<file path="config.mk">
export PLATFORM = asap7
export DESIGN_NAME = otter_intr_ctrl_flat
export DESIGN_NICKNAME = d
export VERILOG_FILES = /design/src/rtl/otter_intr_ctrl_if.sv /design/src/rtl/otter_intr_ctrl.sv /design/src/flat_wrapper.sv
export SDC_FILE = /design/constraint.sdc
export NUM_CORES = 1
export LEC_CHECK = 0
export BUFFER_PORTS_ARGS = -buffer_cell BUFx2_ASAP7_75t_R
export CAP_MARGIN = 0
export CORE_UTILIZATION = 50
export CORNER = TC
export DETAILED_ROUTE_END_ITERATION = 6
export PLACE_DENSITY = 0.77
export SKIP_LAST_GASP = 1
export SYNTH_ARGS = -nofsm -noshare
export SYNTH_HDL_FRONTEND = slang
export SYNTH_SLANG_ARGS = --single-unit
</file>
<file path="constraint.sdc">
# times in ps, capacitances in fF
create_clock -name i_clk -period 1060 [get_ports i_clk]
set_input_delay 106 -clock i_clk [delete_from_list [all_inputs] [get_ports i_clk]]
set_output_delay 106 -clock i_clk [all_outputs]
set_load 2 [all_outputs]
</file>
<file path="src/rtl/otter_intr_ctrl_if.sv">
// otter_intr_ctrl_if: IOBUS register-access bundle between the MCU bus and the interrupt controller
interface otter_intr_ctrl_if;
    logic [31:0] addr;
    logic [31:0] wdata;
    logic        wr;
    logic [31:0] rdata;
    logic        hit;
    modport master (output addr, wdata, wr, input rdata, hit);
    modport slave  (input addr, wdata, wr, output rdata, hit);
endinterface

</file>
<file path="src/rtl/otter_intr_ctrl.sv">
// otter_intr_ctrl: prioritised interrupt controller with assert/claim/complete sequencing over IOBUS
module otter_intr_ctrl #(
    parameter int          NUM_SRC   = 8,
    parameter logic [31:0] BASE_ADDR = 32'h1100_0100
) (
    input  logic               i_clk,
    input  logic               i_rst_n,
    input  logic [NUM_SRC-1:0] i_src,
    output logic               o_intr,
    otter_intr_ctrl_if.slave   io_bus
);
    typedef enum logic [1:0] {IDLE = 2'd0, ASSERT = 2'd1, INSVC = 2'd2} state_t;
    state_t             r_state, w_next;
    logic [NUM_SRC-1:0] r_s1, r_s2, r_s3, r_pend, r_en, r_mode;
    logic [NUM_SRC-1:0] w_elig, w_sel, w_rise, w_clr, w_m2l, w_pend_next, w_wd;
    logic [4:0]         r_id, w_best;
    logic               r_intr;
    logic [31:0]        w_off;
    logic [2:0]         w_word;
    logic               w_wr, w_wr_pend, w_wr_en, w_wr_mode, w_wr_claim, w_wr_cmpl;
    logic               w_claim, w_done, w_unused;

    // An address below the base wraps to a huge offset, so one compare covers both bounds
    assign w_off        = io_bus.addr - BASE_ADDR;
    assign w_word       = w_off[4:2];
    assign io_bus.hit   = w_off < 32'h14;
    assign w_wr         = io_bus.wr && io_bus.hit;
    assign w_wd         = io_bus.wdata[NUM_SRC-1:0];
    assign w_wr_pend    = w_wr && w_word == 3'd0;
    assign w_wr_en      = w_wr && w_word == 3'd1;
    assign w_wr_mode    = w_wr && w_word == 3'd2;
    assign w_wr_claim   = w_wr && w_word == 3'd3;
    assign w_wr_cmpl    = w_wr && w_word == 3'd4;
    assign w_unused     = ^{io_bus.wdata, w_off};
    assign w_elig       = r_pend & r_en;
    assign w_claim      = w_wr_claim && r_state == ASSERT && |w_elig;
    assign w_done       = w_wr_cmpl && r_state == INSVC && io_bus.wdata[4:0] == r_id;
    assign w_rise       = r_s2 & ~r_s3;
    assign w_clr        = (w_claim ? w_sel : '0) | (w_wr_pend ? w_wd : '0);
    assign w_m2l        = w_wr_mode ? (r_mode & ~w_wd) : '0;
    assign w_pend_next  = ((r_mode & (w_rise | (r_pend & ~w_clr))) | (~r_mode & r_s2)) & ~w_m2l;
    assign o_intr       = r_intr;
    assign io_bus.rdata = !io_bus.hit    ? 32'd0 :
                          w_word == 3'd0 ? 32'(r_pend) :
                          w_word == 3'd1 ? 32'(r_en) :
                          w_word == 3'd2 ? 32'(r_mode) :
                          w_word == 3'd3 ? {27'd0, w_best} :
                                           {22'd0, r_state, 3'd0, r_id};

    // Lowest eligible index wins; scanning high-to-low lets the last hit be the winner
    always_comb begin
        w_best = '0;
        w_sel  = '0;
        for (int i = NUM_SRC - 1; i >= 0; i--) begin
            if (w_elig[i]) begin
                w_best = 5'(i + 1);
                w_sel  = '0;
                w_sel[i] = 1'b1;
            end
        end
    end

    // Synchronisers, pending/enable/mode registers and the claimed ID
    always_ff @(posedge i_clk or negedge i_rst_n) begin
        if (!i_rst_n) begin
            r_s1   <= '0;
            r_s2   <= '0;
            r_s3   <= '0;
            r_pend <= '0;
            r_en   <= '0;
            r_mode <= '0;
            r_id   <= '0;
        end else begin
            r_s1   <= i_src;
            r_s2   <= r_s1;
            r_s3   <= r_s2;
            r_pend <= w_pend_next;
            if (w_wr_en) r_en <= w_wd;
            if (w_wr_mode) r_mode <= w_wd;
            if (w_claim) r_id <= w_best;
        end
    end

    // Service FSM state and registered INTR
    always_ff @(posedge i_clk or negedge i_rst_n) begin
        if (!i_rst_n) begin
            r_state <= IDLE;
            r_intr  <= 1'b0;
        end else begin
            r_state <= w_next;
            r_intr  <= w_next == ASSERT;
        end
    end

    // Next-state: signal while eligible, hold off further requests until the claimed ID completes
    always_comb begin
        w_next = r_state;
        case (r_state)
            IDLE:    w_next = |w_elig ? ASSERT : IDLE;
            ASSERT:  w_next = w_claim ? INSVC : (|w_elig ? ASSERT : IDLE);
            INSVC:   w_next = w_done ? IDLE : INSVC;
            default: w_next = IDLE;
        endcase
    end
endmodule

</file>
<file path="src/flat_wrapper.sv">
// flat-port wrapper written by rule: the top's interface ports become plain ports
module otter_intr_ctrl_flat 
#(
    parameter int          NUM_SRC   = 8,
    parameter logic [31:0] BASE_ADDR = 32'h1100_0100
)
  (i_clk, i_rst_n, i_src, o_intr, io_bus_addr, io_bus_wdata, io_bus_wr, io_bus_rdata, io_bus_hit);
  otter_intr_ctrl_if io_bus_i ();
  input  logic i_clk;
  input  logic i_rst_n;
  input  logic [NUM_SRC-1:0] i_src;
  output logic o_intr;
  input wire logic [$bits(io_bus_i.addr)-1:0] io_bus_addr;
  input wire logic [$bits(io_bus_i.wdata)-1:0] io_bus_wdata;
  input wire logic [$bits(io_bus_i.wr)-1:0] io_bus_wr;
  output wire logic [$bits(io_bus_i.rdata)-1:0] io_bus_rdata;
  output wire logic [$bits(io_bus_i.hit)-1:0] io_bus_hit;
  assign io_bus_i.addr = io_bus_addr;
  assign io_bus_i.wdata = io_bus_wdata;
  assign io_bus_i.wr = io_bus_wr;
  assign io_bus_rdata = io_bus_i.rdata;
  assign io_bus_hit = io_bus_i.hit;
  otter_intr_ctrl #(.NUM_SRC(NUM_SRC), .BASE_ADDR(BASE_ADDR)) u_core (.i_clk(i_clk), .i_rst_n(i_rst_n), .i_src(i_src), .o_intr(o_intr), .io_bus(io_bus_i));
endmodule
</file>
==> impl_metrics.tcl, run 1 <==
set metrics [dict create \
    outcome "finished, final reports clean" \
    maxUsedRoutingLayer "M5" \
    io_pins 109 \
    setup_viol 0 \
    area_of_all_placed_cells_without_fillers_um2 57.7 \
    period_share_pct 55.2 \
    finish.cell_count_without_fillers 545 \
    floorplan.initialDensity_pct 51.8 \
    num_vias 3947 \
    cts-buffers-inserted 5 \
    critPathMaxFanout 17 \
    pwr-share-clk_pct 26.4 \
    avgSynthCellArea_um2 0.137 \
    cts.htree.levels 2 \
    synthCells 366 \
    setup.worst_path.start "io_bus_addr[12]" \
    cts.reportedPaths.clkPinSlew_ps 48 \
    worstSetupEndpointType "output port" \
    drt-m2-wl_um 388 \
    number_of_hold_repair_buffers_added_at_the_cts_stage 0 \
    cts_tree "built" \
    flow.area_growth_from_synthesis_pct 14.8 \
    post-cts-setup-buffer-count 0 \
    grt_pass1_wl_um 1740 \
    synth_area_um2 50.3 \
    globalplace.congestion 0.576 \
    synth_sequential_area_ratio_pct 40.7 \
    hold_violations 0 \
    final.min_clock_period_ps 585 \
    core_region_area_um2 97.1 \
    ir_worst_vdd_v 0.000560 \
    worstReg2RegStart "u_core.r_pend[1]$_DFF_PN0_" \
    ys_ff_latch 54 \
    clock_sinks 54 \
    detailedPlacementHpwl_um 821 \
    dp_cells 538 \
    yosysUniqueCellTypes 34 \
    sw_frac_of_total_pct 32.3 \
    cellLeakagePower_uw 0.0423 \
    routed_wl_um 1090 \
    power.switching_uw 30.3 \
    placed_cell_area_um2 57.2 \
    worstHoldStart "i_src[1]" \
    cts.root.buffer_cell "BUFx2" \
    cellPowerDensity_mw_per_mm2 1620 \
    required_time_of_the_critical_path_ps 954 \
    cts-root-to-sink-buffers 2 \
    post_cts.resized_instances 0 \
    antenna_cells 0 \
    post-route-drc-count 0 \
    combPwrFrac_pct 19.1 \
    critPathArrivalTime_ps 479 \
    slew-limit-headroom_pct 26.8 \
    layout-drive-gt1-share_pct 32.1 \
    path_class "primary input to output port" \
    max_freq_mhz 1710 \
    critical_path.startpoint_type "primary input" \
    drv_cap 0 \
    final.setup.tns_ps 0 \
    rsz0062_at_grt "false" \
    drt_pre_antenna_iters 3 \
    drt.antenna.violating_nets 0 \
    nNetsFinal 548 \
    detailedRoute.firstIterationViolations 121 \
    synth_warnings 1 \
    internal_power_uw 63.5 \
    design.die.area_um2 145 \
    dieWidth_um 12.0 \
    seqPwrFrac_pct 54.5 \
    detailroute.wirelength.m3_um 498 \
    final-max-slew-violation-count 0 \
    skew_ps 7.40 \
    placementRows 36 \
    groute.usage.overall_pct 9.01 \
    route.m4.wl_um 143 \
    grt_overflow_total 0 \
    first_global_vias 3757 \
    fp.dieH_um 12.0 \
    timing.hold.worst.class "primary input to register" \
    buffer_ports.inserted 60 \
    max_slew.worst_pin.slew_ps 234 \
    wire_per_inst_um 1.99 \
    clock_latency_ps 59 \
    grt_max_degree 55 \
    viasPerCell 7.24 \
]
## cells in the mapped netlist
| master | number | area, um^2 |
|---|---|---|
| NOR2x1 | 21 | 1.84 |
| OA22x2 | 9 | 1.31 |
| AOI211x1 | 4 | 0.700 |
| INVx4 | 1 | 0.0875 |
| OA222x2 | 1 | 0.175 |
| AO32x1 | 1 | 0.117 |
| OAI22x1 | 9 | 1.31 |
| TIELOx1 | 1 | 0.0437 |
| AND2x2 | 11 | 0.962 |
| OA31x2 | 1 | 0.219 |
| DFFASRHQNx1 | 54 | 20.5 |
| AO21x1 | 12 | 1.05 |
| OAI21x1 | 3 | 0.350 |
| NAND2x2 | 1 | 0.146 |
| AND3x1 | 17 | 1.49 |
| OR4x1 | 21 | 2.14 |
| XNOR2x2 | 5 | 0.802 |
| AOI22x1 | 1 | 0.146 |
| NAND2x1 | 14 | 1.22 |
| BUFx2 | 29 | 2.11 |
| OA21x2 | 24 | 2.45 |
| TIEHIx1 | 1 | 0.0437 |
| XNOR2x1 | 1 | 0.175 |
| AOI21x1 | 9 | 1.05 |
| INVx1 | 36 | 1.57 |
| NOR3x1 | 1 | 0.160 |
| OA211x2 | 14 | 1.63 |
| OR3x1 | 20 | 1.75 |
| OR2x2 | 18 | 1.57 |
| OR5x1 | 19 | 2.22 |
| AND5x1 | 1 | 0.117 |
| BUFx4f | 1 | 0.117 |
| AO221x1 | 1 | 0.146 |
| BUFx6f | 4 | 0.583 |
## cell families after synthesis
family | Yosys count | share of synthesized area (%)
flip-flops | 54 | 40.7
XOR/XNOR | 6 | 1.94
other | 2 | 0.174
AO/OA/AOI/OAI | 89 | 21.2
AND/OR/NAND/NOR | 144 | 27.1
buffers and inverters | 71 | 8.90
## placed cells by master (no fill, tap or decap)
cell         synthesis  layout
TIEHIx1              1      54
OR5x1               19      19
XNOR2x1              1       1
OA211x2             14      14
INVx1               36      36
OR4x1               21      21
OR2x2               18      18
AND5x1               1       1
OA31x2               1       1
DFFASRHQNx1         54      54
BUFx2               29      66
OAI22x1              9       9
AO21x1              12      12
AND2x2              11      11
INVx4                1       2
AOI211x1             4       4
AO221x1              1       1
NOR3x1               1       1
AOI22x1              1       1
AND3x1              17      17
OA222x2              1       1
OAI21x1              3       3
TIELOx1              1      22
NOR2x1              21      21
OR3x1               20      20
OA22x2               9       9
AOI21x1              9       9
XNOR2x2              5       5
OA21x2              24      24
NAND2x1             14      14
NAND2x2              1       1
AO32x1               1       1
## registers in the layout, indices dropped and copies added, names as in the netlist
name / cells
u_core.r_s3: 8
u_core.r_en: 8
u_core.r_s1: 8
u_core.r_mode: 8
u_core.r_state: 2
u_core.r_pend: 8
u_core.r_s2: 8
u_core.r_id: 4
## final cells by class
| class | count | area (um^2) |
|---|---|---|
| clock inverter | 1 | 0.0875 |
| inverter | 37 | 1.66 |
| timing repair buffer | 60 | 4.37 |
| clock buffer | 6 | 0.437 |
| tie | 76 | 3.32 |
| sequential | 54 | 20.5 |
| tap | 72 | 2.10 |
| multi-input combinational | 239 | 25.3 |
| fill | 554 | 39.4 |
## worst max-delay path: stages
cell and delay [ps]:
BUFx2 17, OR5x1 63, OR4x1 52, OR4x1 40
OA21x2 35, OR3x1 67, INVx4 38, AND3x1 31
BUFx2 21
## final timing paths
kind	end	slack, ps	depth (start not counted)
min	u_core.r_s1[1]$_DFF_PN0_	38	1
max in group asynchronous	u_core.r_s3[7]$_DFF_PN0_	924	1
max	io_bus_rdata[5]	475	9
min reg2reg	u_core.r_s3[0]$_DFF_PN0_	42	1
max reg2reg	u_core.r_pend[3]$_DFF_PN0_	679	7
min in group asynchronous	u_core.r_s1[3]$_DFF_PN0_	84	1
## through the flow
step / setup WS (ps) / hold WS (ps) / utilization [%] / power, uW
after floorplan: 547 / 46.6 / - / 65.5
after global placement: 487 / 47.0 / 58.9 / 70.4
after detailed placement: 484 / 47.5 / 58.9 / 70.6
after CTS: 484 / 37.9 / 59.4 / 93.7
after global routing: 469 / 33.4 / 59.4 / 96.6
final: 475 / 37.5 / 59.4 / 93.8
## routing by layer
layer / vias to the layer above / track usage [%]
M1: 1433 / -
M2: 2105 / 21.1
M3: 347 / 17.3
M4: 62 / 2.77
M5: 0 / 3.17
M6: 0 / 0
M7: - / 0
## power by group through the flow
stage	Sequential, uW	Clock, uW	Combinational (uW)
2_1_floorplan	52.8	0	12.7
3_3_place_gp	53.0	0	17.4
3_5_place_dp	53.0	0	17.6
6_report	51.1	24.8	17.9
4_1_cts	51.1	25.0	17.6
5_1_grt	51.2	26.6	18.8
Power figures use the tool's default switching activity.
==> run 2: changes to the inputs <==
--- a/config.mk
+++ b/config.mk
@@ -5,12 +5,13 @@
 export SDC_FILE = /design/constraint.sdc
 export NUM_CORES = 1
 export LEC_CHECK = 0
+export ABC_AREA = 1
 export BUFFER_PORTS_ARGS = -buffer_cell BUFx2_ASAP7_75t_R
 export CAP_MARGIN = 0
-export CORE_UTILIZATION = 50
+export CORE_UTILIZATION = 49
 export CORNER = TC
 export DETAILED_ROUTE_END_ITERATION = 6
-export PLACE_DENSITY = 0.77
+export PLACE_DENSITY = 0.78
 export SKIP_LAST_GASP = 1
 export SYNTH_ARGS = -nofsm -noshare
 export SYNTH_HDL_FRONTEND = slang
==> constraint.sdc (replaced) <==
# times in ps, capacitances in fF
create_clock -name i_clk -period 490 [get_ports i_clk]
set_input_delay 49 -clock i_clk [delete_from_list [all_inputs] [get_ports i_clk]]
set_output_delay 49 -clock i_clk [all_outputs]
set_load 2 [all_outputs]
==> run 2 against run 1 <==
Die area up 6.4%. Sequential share of layout area down 2.7 points. Via count down 4.4%. Global-route usage down 0.84 points. Routed wire length down 7.8%. Highest routed layer unchanged.
==> impl_metrics.tcl, run 2 <==
set metrics [dict create \
    cts_tree "built" \
    drv_cap 0 \
    avgSynthCellArea_um2 0.130 \
    crit_chain "NOR2x1 > INVx1 > AND2x2 > INVx1 > AO21x1 > NOR2x1 > OR3x1 > OA21x2 > OA211x2 > BUFx2" \
    wire_per_inst_um 1.64 \
    cts-root-to-sink-buffers 2 \
    cts.root.buffer_cell "BUFx2" \
    groute.usage.overall_pct 8.17 \
    post-route-worst-setup-slack_ps 40.4 \
    drt_pre_antenna_iters 4 \
    synthCells 409 \
    critPathArrivalTime_ps 401 \
    finish.cell_count_without_fillers 611 \
    pwr-share-clk_pct 30.0 \
    sw_frac_of_total_pct 35.6 \
    required_time_of_the_critical_path_ps 441 \
    worstPathBufferInverterCount 3 \
    post_cts.resized_instances 0 \
    first_global_vias 3746 \
    period_share_pct 91.8 \
    crit_path_top_delay_cell "DFFASRHQNx1" \
    buffer_ports.inserted 60 \
    combPwrFrac_pct 19.1 \
    synth_area_leaders "DFFASRHQNx1 (39%), NAND2x1 (8.6%), NOR2x1 (8.4%)" \
    yosysUniqueCellTypes 38 \
    synthMostInstantiatedCell "INVx1" \
    layout-drive-gt1-share_pct 25.2 \
    seqPwrFrac_pct 50.9 \
    synth.cells.most_frequent "INVx1 (63), DFFASRHQNx1 (54), NAND2x1 (52), NOR2x1 (51), BUFx2 (30)" \
    critPathTopFamily "simple AND/OR/NAND/NOR gates" \
    synth_top_area_share_pct 38.6 \
    dp_cells 587 \
    detailedPlacementHpwl_um 780 \
    ir_worst_vdd_v 0.00146 \
    num_vias 3773 \
    cp_slowest_stage_delay_ps 82 \
    yosys_most_used_dff "DFFASRHQNx1" \
    synth_area_um2 53.1 \
    max_freq_mhz 2220 \
    synth_sequential_area_ratio_pct 38.6 \
    globalplace.congestion 0.585 \
    clock_latency_ps 62 \
    fp.dieH_um 12.4 \
    dieWidth_um 12.4 \
    timing.hold.worst.class "primary input to register" \
    hold_violations 0 \
    max_slew.worst_pin.slew_ps 237 \
    final-max-slew-violation-count 0 \
    routed_wl_um 1000 \
    power.switching_uw 71.6 \
    cts-buffers-inserted 5 \
    place_worst_setup_slack_ps 77.2 \
    yosysTopAreaCell "DFFASRHQNx1" \
    worstReg2RegStart "u_core.r_en[0]$_DFFE_PN0P_" \
    design.die.area_um2 154 \
    path_class "register to output port" \
    setup.worst_path.start "u_core.r_en[0]$_DFFE_PN0P_" \
    io_pins 109 \
    worstHoldStart "io_bus_wdata[0]" \
    final.setup.tns_ps 0 \
    most-common-layout-cells "BUFx2 (81), INVx1 (63), DFFASRHQNx1 (54), TIEHIx1 (54), NAND2x1 (52)" \
    most_common_cell_after_layout_fill_and_taps_aside "BUFx2" \
    viasPerCell 6.18 \
    worstSetupEndpointType "output port" \
    design_power_total_uw 201 \
    core_region_area_um2 106 \
    placementRows 38 \
    cts.htree.levels 2 \
    grt_max_degree 55 \
    antenna_cells 0 \
    slew-limit-headroom_pct 26.1 \
    rsz0062_at_grt "false" \
    setup_viol 0 \
    clock_sinks 54 \
    detailedRoute.firstIterationViolations 67 \
    grt_pass1_wl_um 1650 \
    outcome "finished, final reports clean" \
    grt_overflow_total 0 \
    final.min_clock_period_ps 450 \
    cellLeakagePower_uw 0.0446 \
    ys_ff_latch 54 \
    floorplan.initialDensity_pct 49.9 \
    post-route-drc-count 0 \
    internal_power_uw 130 \
    drt.antenna.violating_nets 0 \
    cts.reportedPaths.clkPinSlew_ps 52 \
    cellPowerDensity_mw_per_mm2 3220 \
    synth_warnings 1 \
    critical_path.startpoint_type "register" \
    flow.area_growth_from_synthesis_pct 17.8 \
    critPathMaxFanout 5 \
    skew_ps 7.27 \
    async_reset_ff_share_pct 100 \
    nNetsFinal 609 \
]
==> run 2: area by class of cell <==
type,count,area (um^2)
flip-flops and latches,54,20.5
tie cells,76,3.32
multi-input cells,255,27.1
fillers,598,43.9
clock buffers,5,0.365
well taps,76,2.22
repair buffers,76,5.54
clock inverters,3,0.510
inverters,66,2.96
==> run 2: per-stage QoR <==
step / util, % / hold slack, ps / cell area (um^2)
4_1_cts: 58.8 / 5.40 / 62.5
3_3_place_gp: 56.8 / 46.6 / 60.5
3_5_place_dp: 56.8 / 47.3 / 60.5
5_1_grt: 58.8 / 2.63 / 62.5
2_1_floorplan: - / 27.8 / 56.3
6_report: 58.8 / 5.94 / 62.5
==> run 2: path summary, 6_finish.rpt <==
path	endpoint	slack, ps	depth (start not counted)
max	io_bus_rdata[2]	40	10
min	u_core.r_en[0]$_DFFE_PN0P_	6	2
max reg2reg	u_core.r_id[3]$_DFFE_PN0P_	120	9
min reg2reg	u_core.r_s2[2]$_DFF_PN0_	39	1
max in group asynchronous	u_core.r_s2[7]$_DFF_PN0_	414	1
min in group asynchronous	u_core.r_s1[1]$_DFF_PN0_	24	1
==> run 2: repair_timing <==
item	4_1_cts	5_1_grt
endpoints found under the setup margin	0	0
hold buffers	16	0
hold endpoints to repair	8	0
setup buffers	0	0
==> run 2: layer usage <==
layer	wire length, um	share of wire (%)	global-route usage (%)	up-vias
M7	0	0	0	-
M6	0	0	0	0
M5	58	5.8	2.89	0
M4	103	10	2.29	68
M3	490	49	17.2	230
M2	347	35	17.6	2027
M1	-	-	-	1448
==> run 2: power groups by stage <==
stage | combinational (uW) | sequential (uW) | clock (uW)
after CTS | 38.2 | 102 | 60.8
after floorplan | 24.8 | 106 | 0
after detailed placement | 36.0 | 106 | 0
after global routing | 40.9 | 103 | 63.9
after global placement | 35.5 | 106 | 0
final | 38.4 | 102 | 60.4
==> run 2: cell families after synthesis <==
logic type                count (synthesis)  share of synthesized area, %
buffers and inverters                    98                          10.1
and+or+nand+nor                         169                          32.8
AOI/OAI and AO/OA                        82                          17.1
DFF                                      54                          38.6
xor gates and xnor gates                  4                          1.24
other                                     2                         0.165
==> run 3: changes to the inputs <==
--- a/config.mk
+++ b/config.mk
@@ -5,13 +5,12 @@
 export SDC_FILE = /design/constraint.sdc
 export NUM_CORES = 1
 export LEC_CHECK = 0
-export ABC_AREA = 1
 export BUFFER_PORTS_ARGS = -buffer_cell BUFx2_ASAP7_75t_R
 export CAP_MARGIN = 0
 export CORE_UTILIZATION = 49
 export CORNER = TC
 export DETAILED_ROUTE_END_ITERATION = 6
-export PLACE_DENSITY = 0.78
+export PLACE_DENSITY = 0.79
 export SKIP_LAST_GASP = 1
 export SYNTH_ARGS = -nofsm -noshare
 export SYNTH_HDL_FRONTEND = slang
==> run 3 against run 2 <==
Critical path depth decreased by 2. Sequential cell count unchanged. Global-route usage up 0.55 points. Cell count decreased by 6.5%. Via count increased by 8.2%. Die area shrank 4.4%. Highest routed layer unchanged.
==> impl_metrics.tcl, run 3 (synthesized netlist as in run 1, its figures left out) <==
set metrics [dict create \
    outcome "finished, final reports clean" \
    place_worst_setup_slack_ps 53.7 \
    required_time_of_the_critical_path_ps 441 \
    detailedPlacementHpwl_um 823 \
    max_slew.worst_pin.slew_ps 253 \
    critical_path.most_common_cell "OA211x2" \
    most_common_cell_after_layout_fill_and_taps_aside "BUFx2" \
    post-route-worst-setup-slack_ps 14.2 \
    finish.cell_count_without_fillers 571 \
    worstPathBufferInverterCount 1 \
    cp_slowest_stage_delay_ps 93 \
    maxUsedRoutingLayer "M5" \
    dp_cells 544 \
    design.die.area_um2 147 \
    wire_per_inst_um 1.91 \
    path_class "register to output port" \
    buffer_ports.inserted 60 \
    final.min_clock_period_ps 476 \
    skew_ps 8.53 \
    num_vias 4083 \
    fp.dieH_um 12.1 \
    grt_pass1_wl_um 1710 \
    cts-buffers-inserted 5 \
    dieWidth_um 12.1 \
    groute.usage.overall_pct 8.72 \
    critPathMaxFanout 6 \
    period_share_pct 97.1 \
    antenna_cells 0 \
    post-route-drc-count 0 \
    placementRows 37 \
    grt_overflow_total 0 \
    cts.htree.levels 2 \
    final.fill_count 585 \
    grt_max_degree 55 \
    critical_path.startpoint_type "register" \
    max_freq_mhz 2100 \
    viasPerCell 7.15 \
    detailroute.wirelength.m3_um 515 \
    drv_cap 0 \
    clock_latency_ps 62 \
    crit_chain "NOR2x1 > OR2x2 > OR5x1 > OA211x2 > OR3x1 > OA211x2 > AOI211x1 > BUFx2" \
    first_global_vias 3627 \
    cts.root.buffer_cell "BUFx2" \
    cellPowerDensity_mw_per_mm2 3520 \
    crit_path_top_delay_cell "DFFASRHQNx1" \
    final-max-slew-violation-count 0 \
    setup_viol 0 \
    ir_worst_vdd_v 0.00160 \
    drt.antenna.violating_nets 0 \
    final.setup.tns_ps 0 \
    slew-limit-headroom_pct 21.0 \
    routed_wl_um 1090 \
    worstSetupEndpointType "output port" \
    globalplace.congestion 0.594 \
    io_pins 109 \
    core_region_area_um2 101 \
    clock_sinks 54 \
    hold_violations 0 \
    route.m4.wl_um 144 \
    drt-m2-wl_um 383 \
    critPathTopFamily "simple AND/OR/NAND/NOR gates" \
    worst_hold_slack_ps 4.86 \
    post-cts-setup-buffer-count 0 \
    cellLeakagePower_uw 0.0445 \
    critPathArrivalTime_ps 427 \
    detailedRoute.firstIterationViolations 158 \
    cts_tree "built" \
    drt_pre_antenna_iters 4 \
    sequential_cell_area_um2 20.5 \
    rsz0062_at_grt "false" \
    timing.hold.worst.class "primary input to register" \
    multi_input_comb_area_um2 25.3 \
    layout-drive-gt1-share_pct 35.4 \
    cts-root-to-sink-buffers 2 \
    cts.reportedPaths.clkPinSlew_ps 55 \
    flow.area_growth_from_synthesis_pct 19.0 \
    nNetsFinal 571 \
    floorplan.initialDensity_pct 49.8 \
    most-common-layout-cells "BUFx2 (84), DFFASRHQNx1 (54), TIEHIx1 (54), INVx1 (36), OA21x2 (24)" \
]
[run 3: cell types whose count changed in the layout (fill, tap and decap cells not counted), moves of 10 or more]
| cell | delta |
|---|---|
| OR4x1 | +21 |
| OR5x1 | +17 |
| OA211x2 | +11 |
| INVx1 | -27 |
| NOR3x1 | -10 |
| NAND2x1 | -38 |
| OAI21x1 | -11 |
| AOI21x1 | -10 |
| OR3x1 | +17 |
| NOR2x1 | -30 |
| OR2x2 | +13 |
| NAND3x1 | -11 |
[run 3: final cells by class]
cell class | count | area share, %
clock buffers | 5 | 0.609
multi-input cells | 239 | 42.2
inverters | 37 | 2.78
tie cells | 76 | 5.55
repair buffers | 83 | 10.2
flip-flops and latches | 54 | 34.2
well taps | 74 | 3.61
clock inverters | 3 | 0.853
[run 3: path summary, 6_finish.rpt]
| path | start | endpoint | slack [ps] | cells past startpoint |
|---|---|---|---|---|
| min | io_bus_wdata[4] | u_core.r_en[4]$_DFFE_PN0P_ | 5 | 2 |
| min in group asynchronous | i_rst_n | u_core.r_s1[1]$_DFF_PN0_ | 22 | 1 |
| max reg2reg | u_core.r_en[5]$_DFFE_PN0P_ | u_core.r_pend[3]$_DFF_PN0_ | 108 | 7 |
| max | u_core.r_en[2]$_DFFE_PN0P_ | io_bus_rdata[3] | 14 | 8 |
| max in group asynchronous | i_rst_n | u_core.r_s3[7]$_DFF_PN0_ | 405 | 1 |
| min reg2reg | u_core.r_s1[7]$_DFF_PN0_ | u_core.r_s2[7]$_DFF_PN0_ | 38 | 1 |
[run 3: layer usage]
layer	GRT usage, %	vias up
M1	-	1480
M2	20.7	2195
M3	17.3	351
M4	2.55	57
M5	2.36	0
M6	0	0
M7	0	-
[run 3: power by group]
group	switching [uW]	total (uW)	internal, uW
registers	1.54	111	109
clock network	44.7	59.2	14.5
logic	24.4	41.2	16.7
[run 3: what timing repair did]
action,4_1_cts,5_1_grt
gates resized for setup,0,0
hold buffers,16,3
endpoints found under the setup margin,0,0
endpoints found under the hold margin,8,3
[run 3: through the flow]
step           utilization, %  area, um^2  power (uW)
2_1_floorplan               -        53.5         142
3_3_place_gp             57.1        57.6         152
3_5_place_dp             57.1        57.6         153
4_1_cts                  59.1        59.6         211
5_1_grt                  59.3        59.9         218
6_report                 59.3        59.9         211
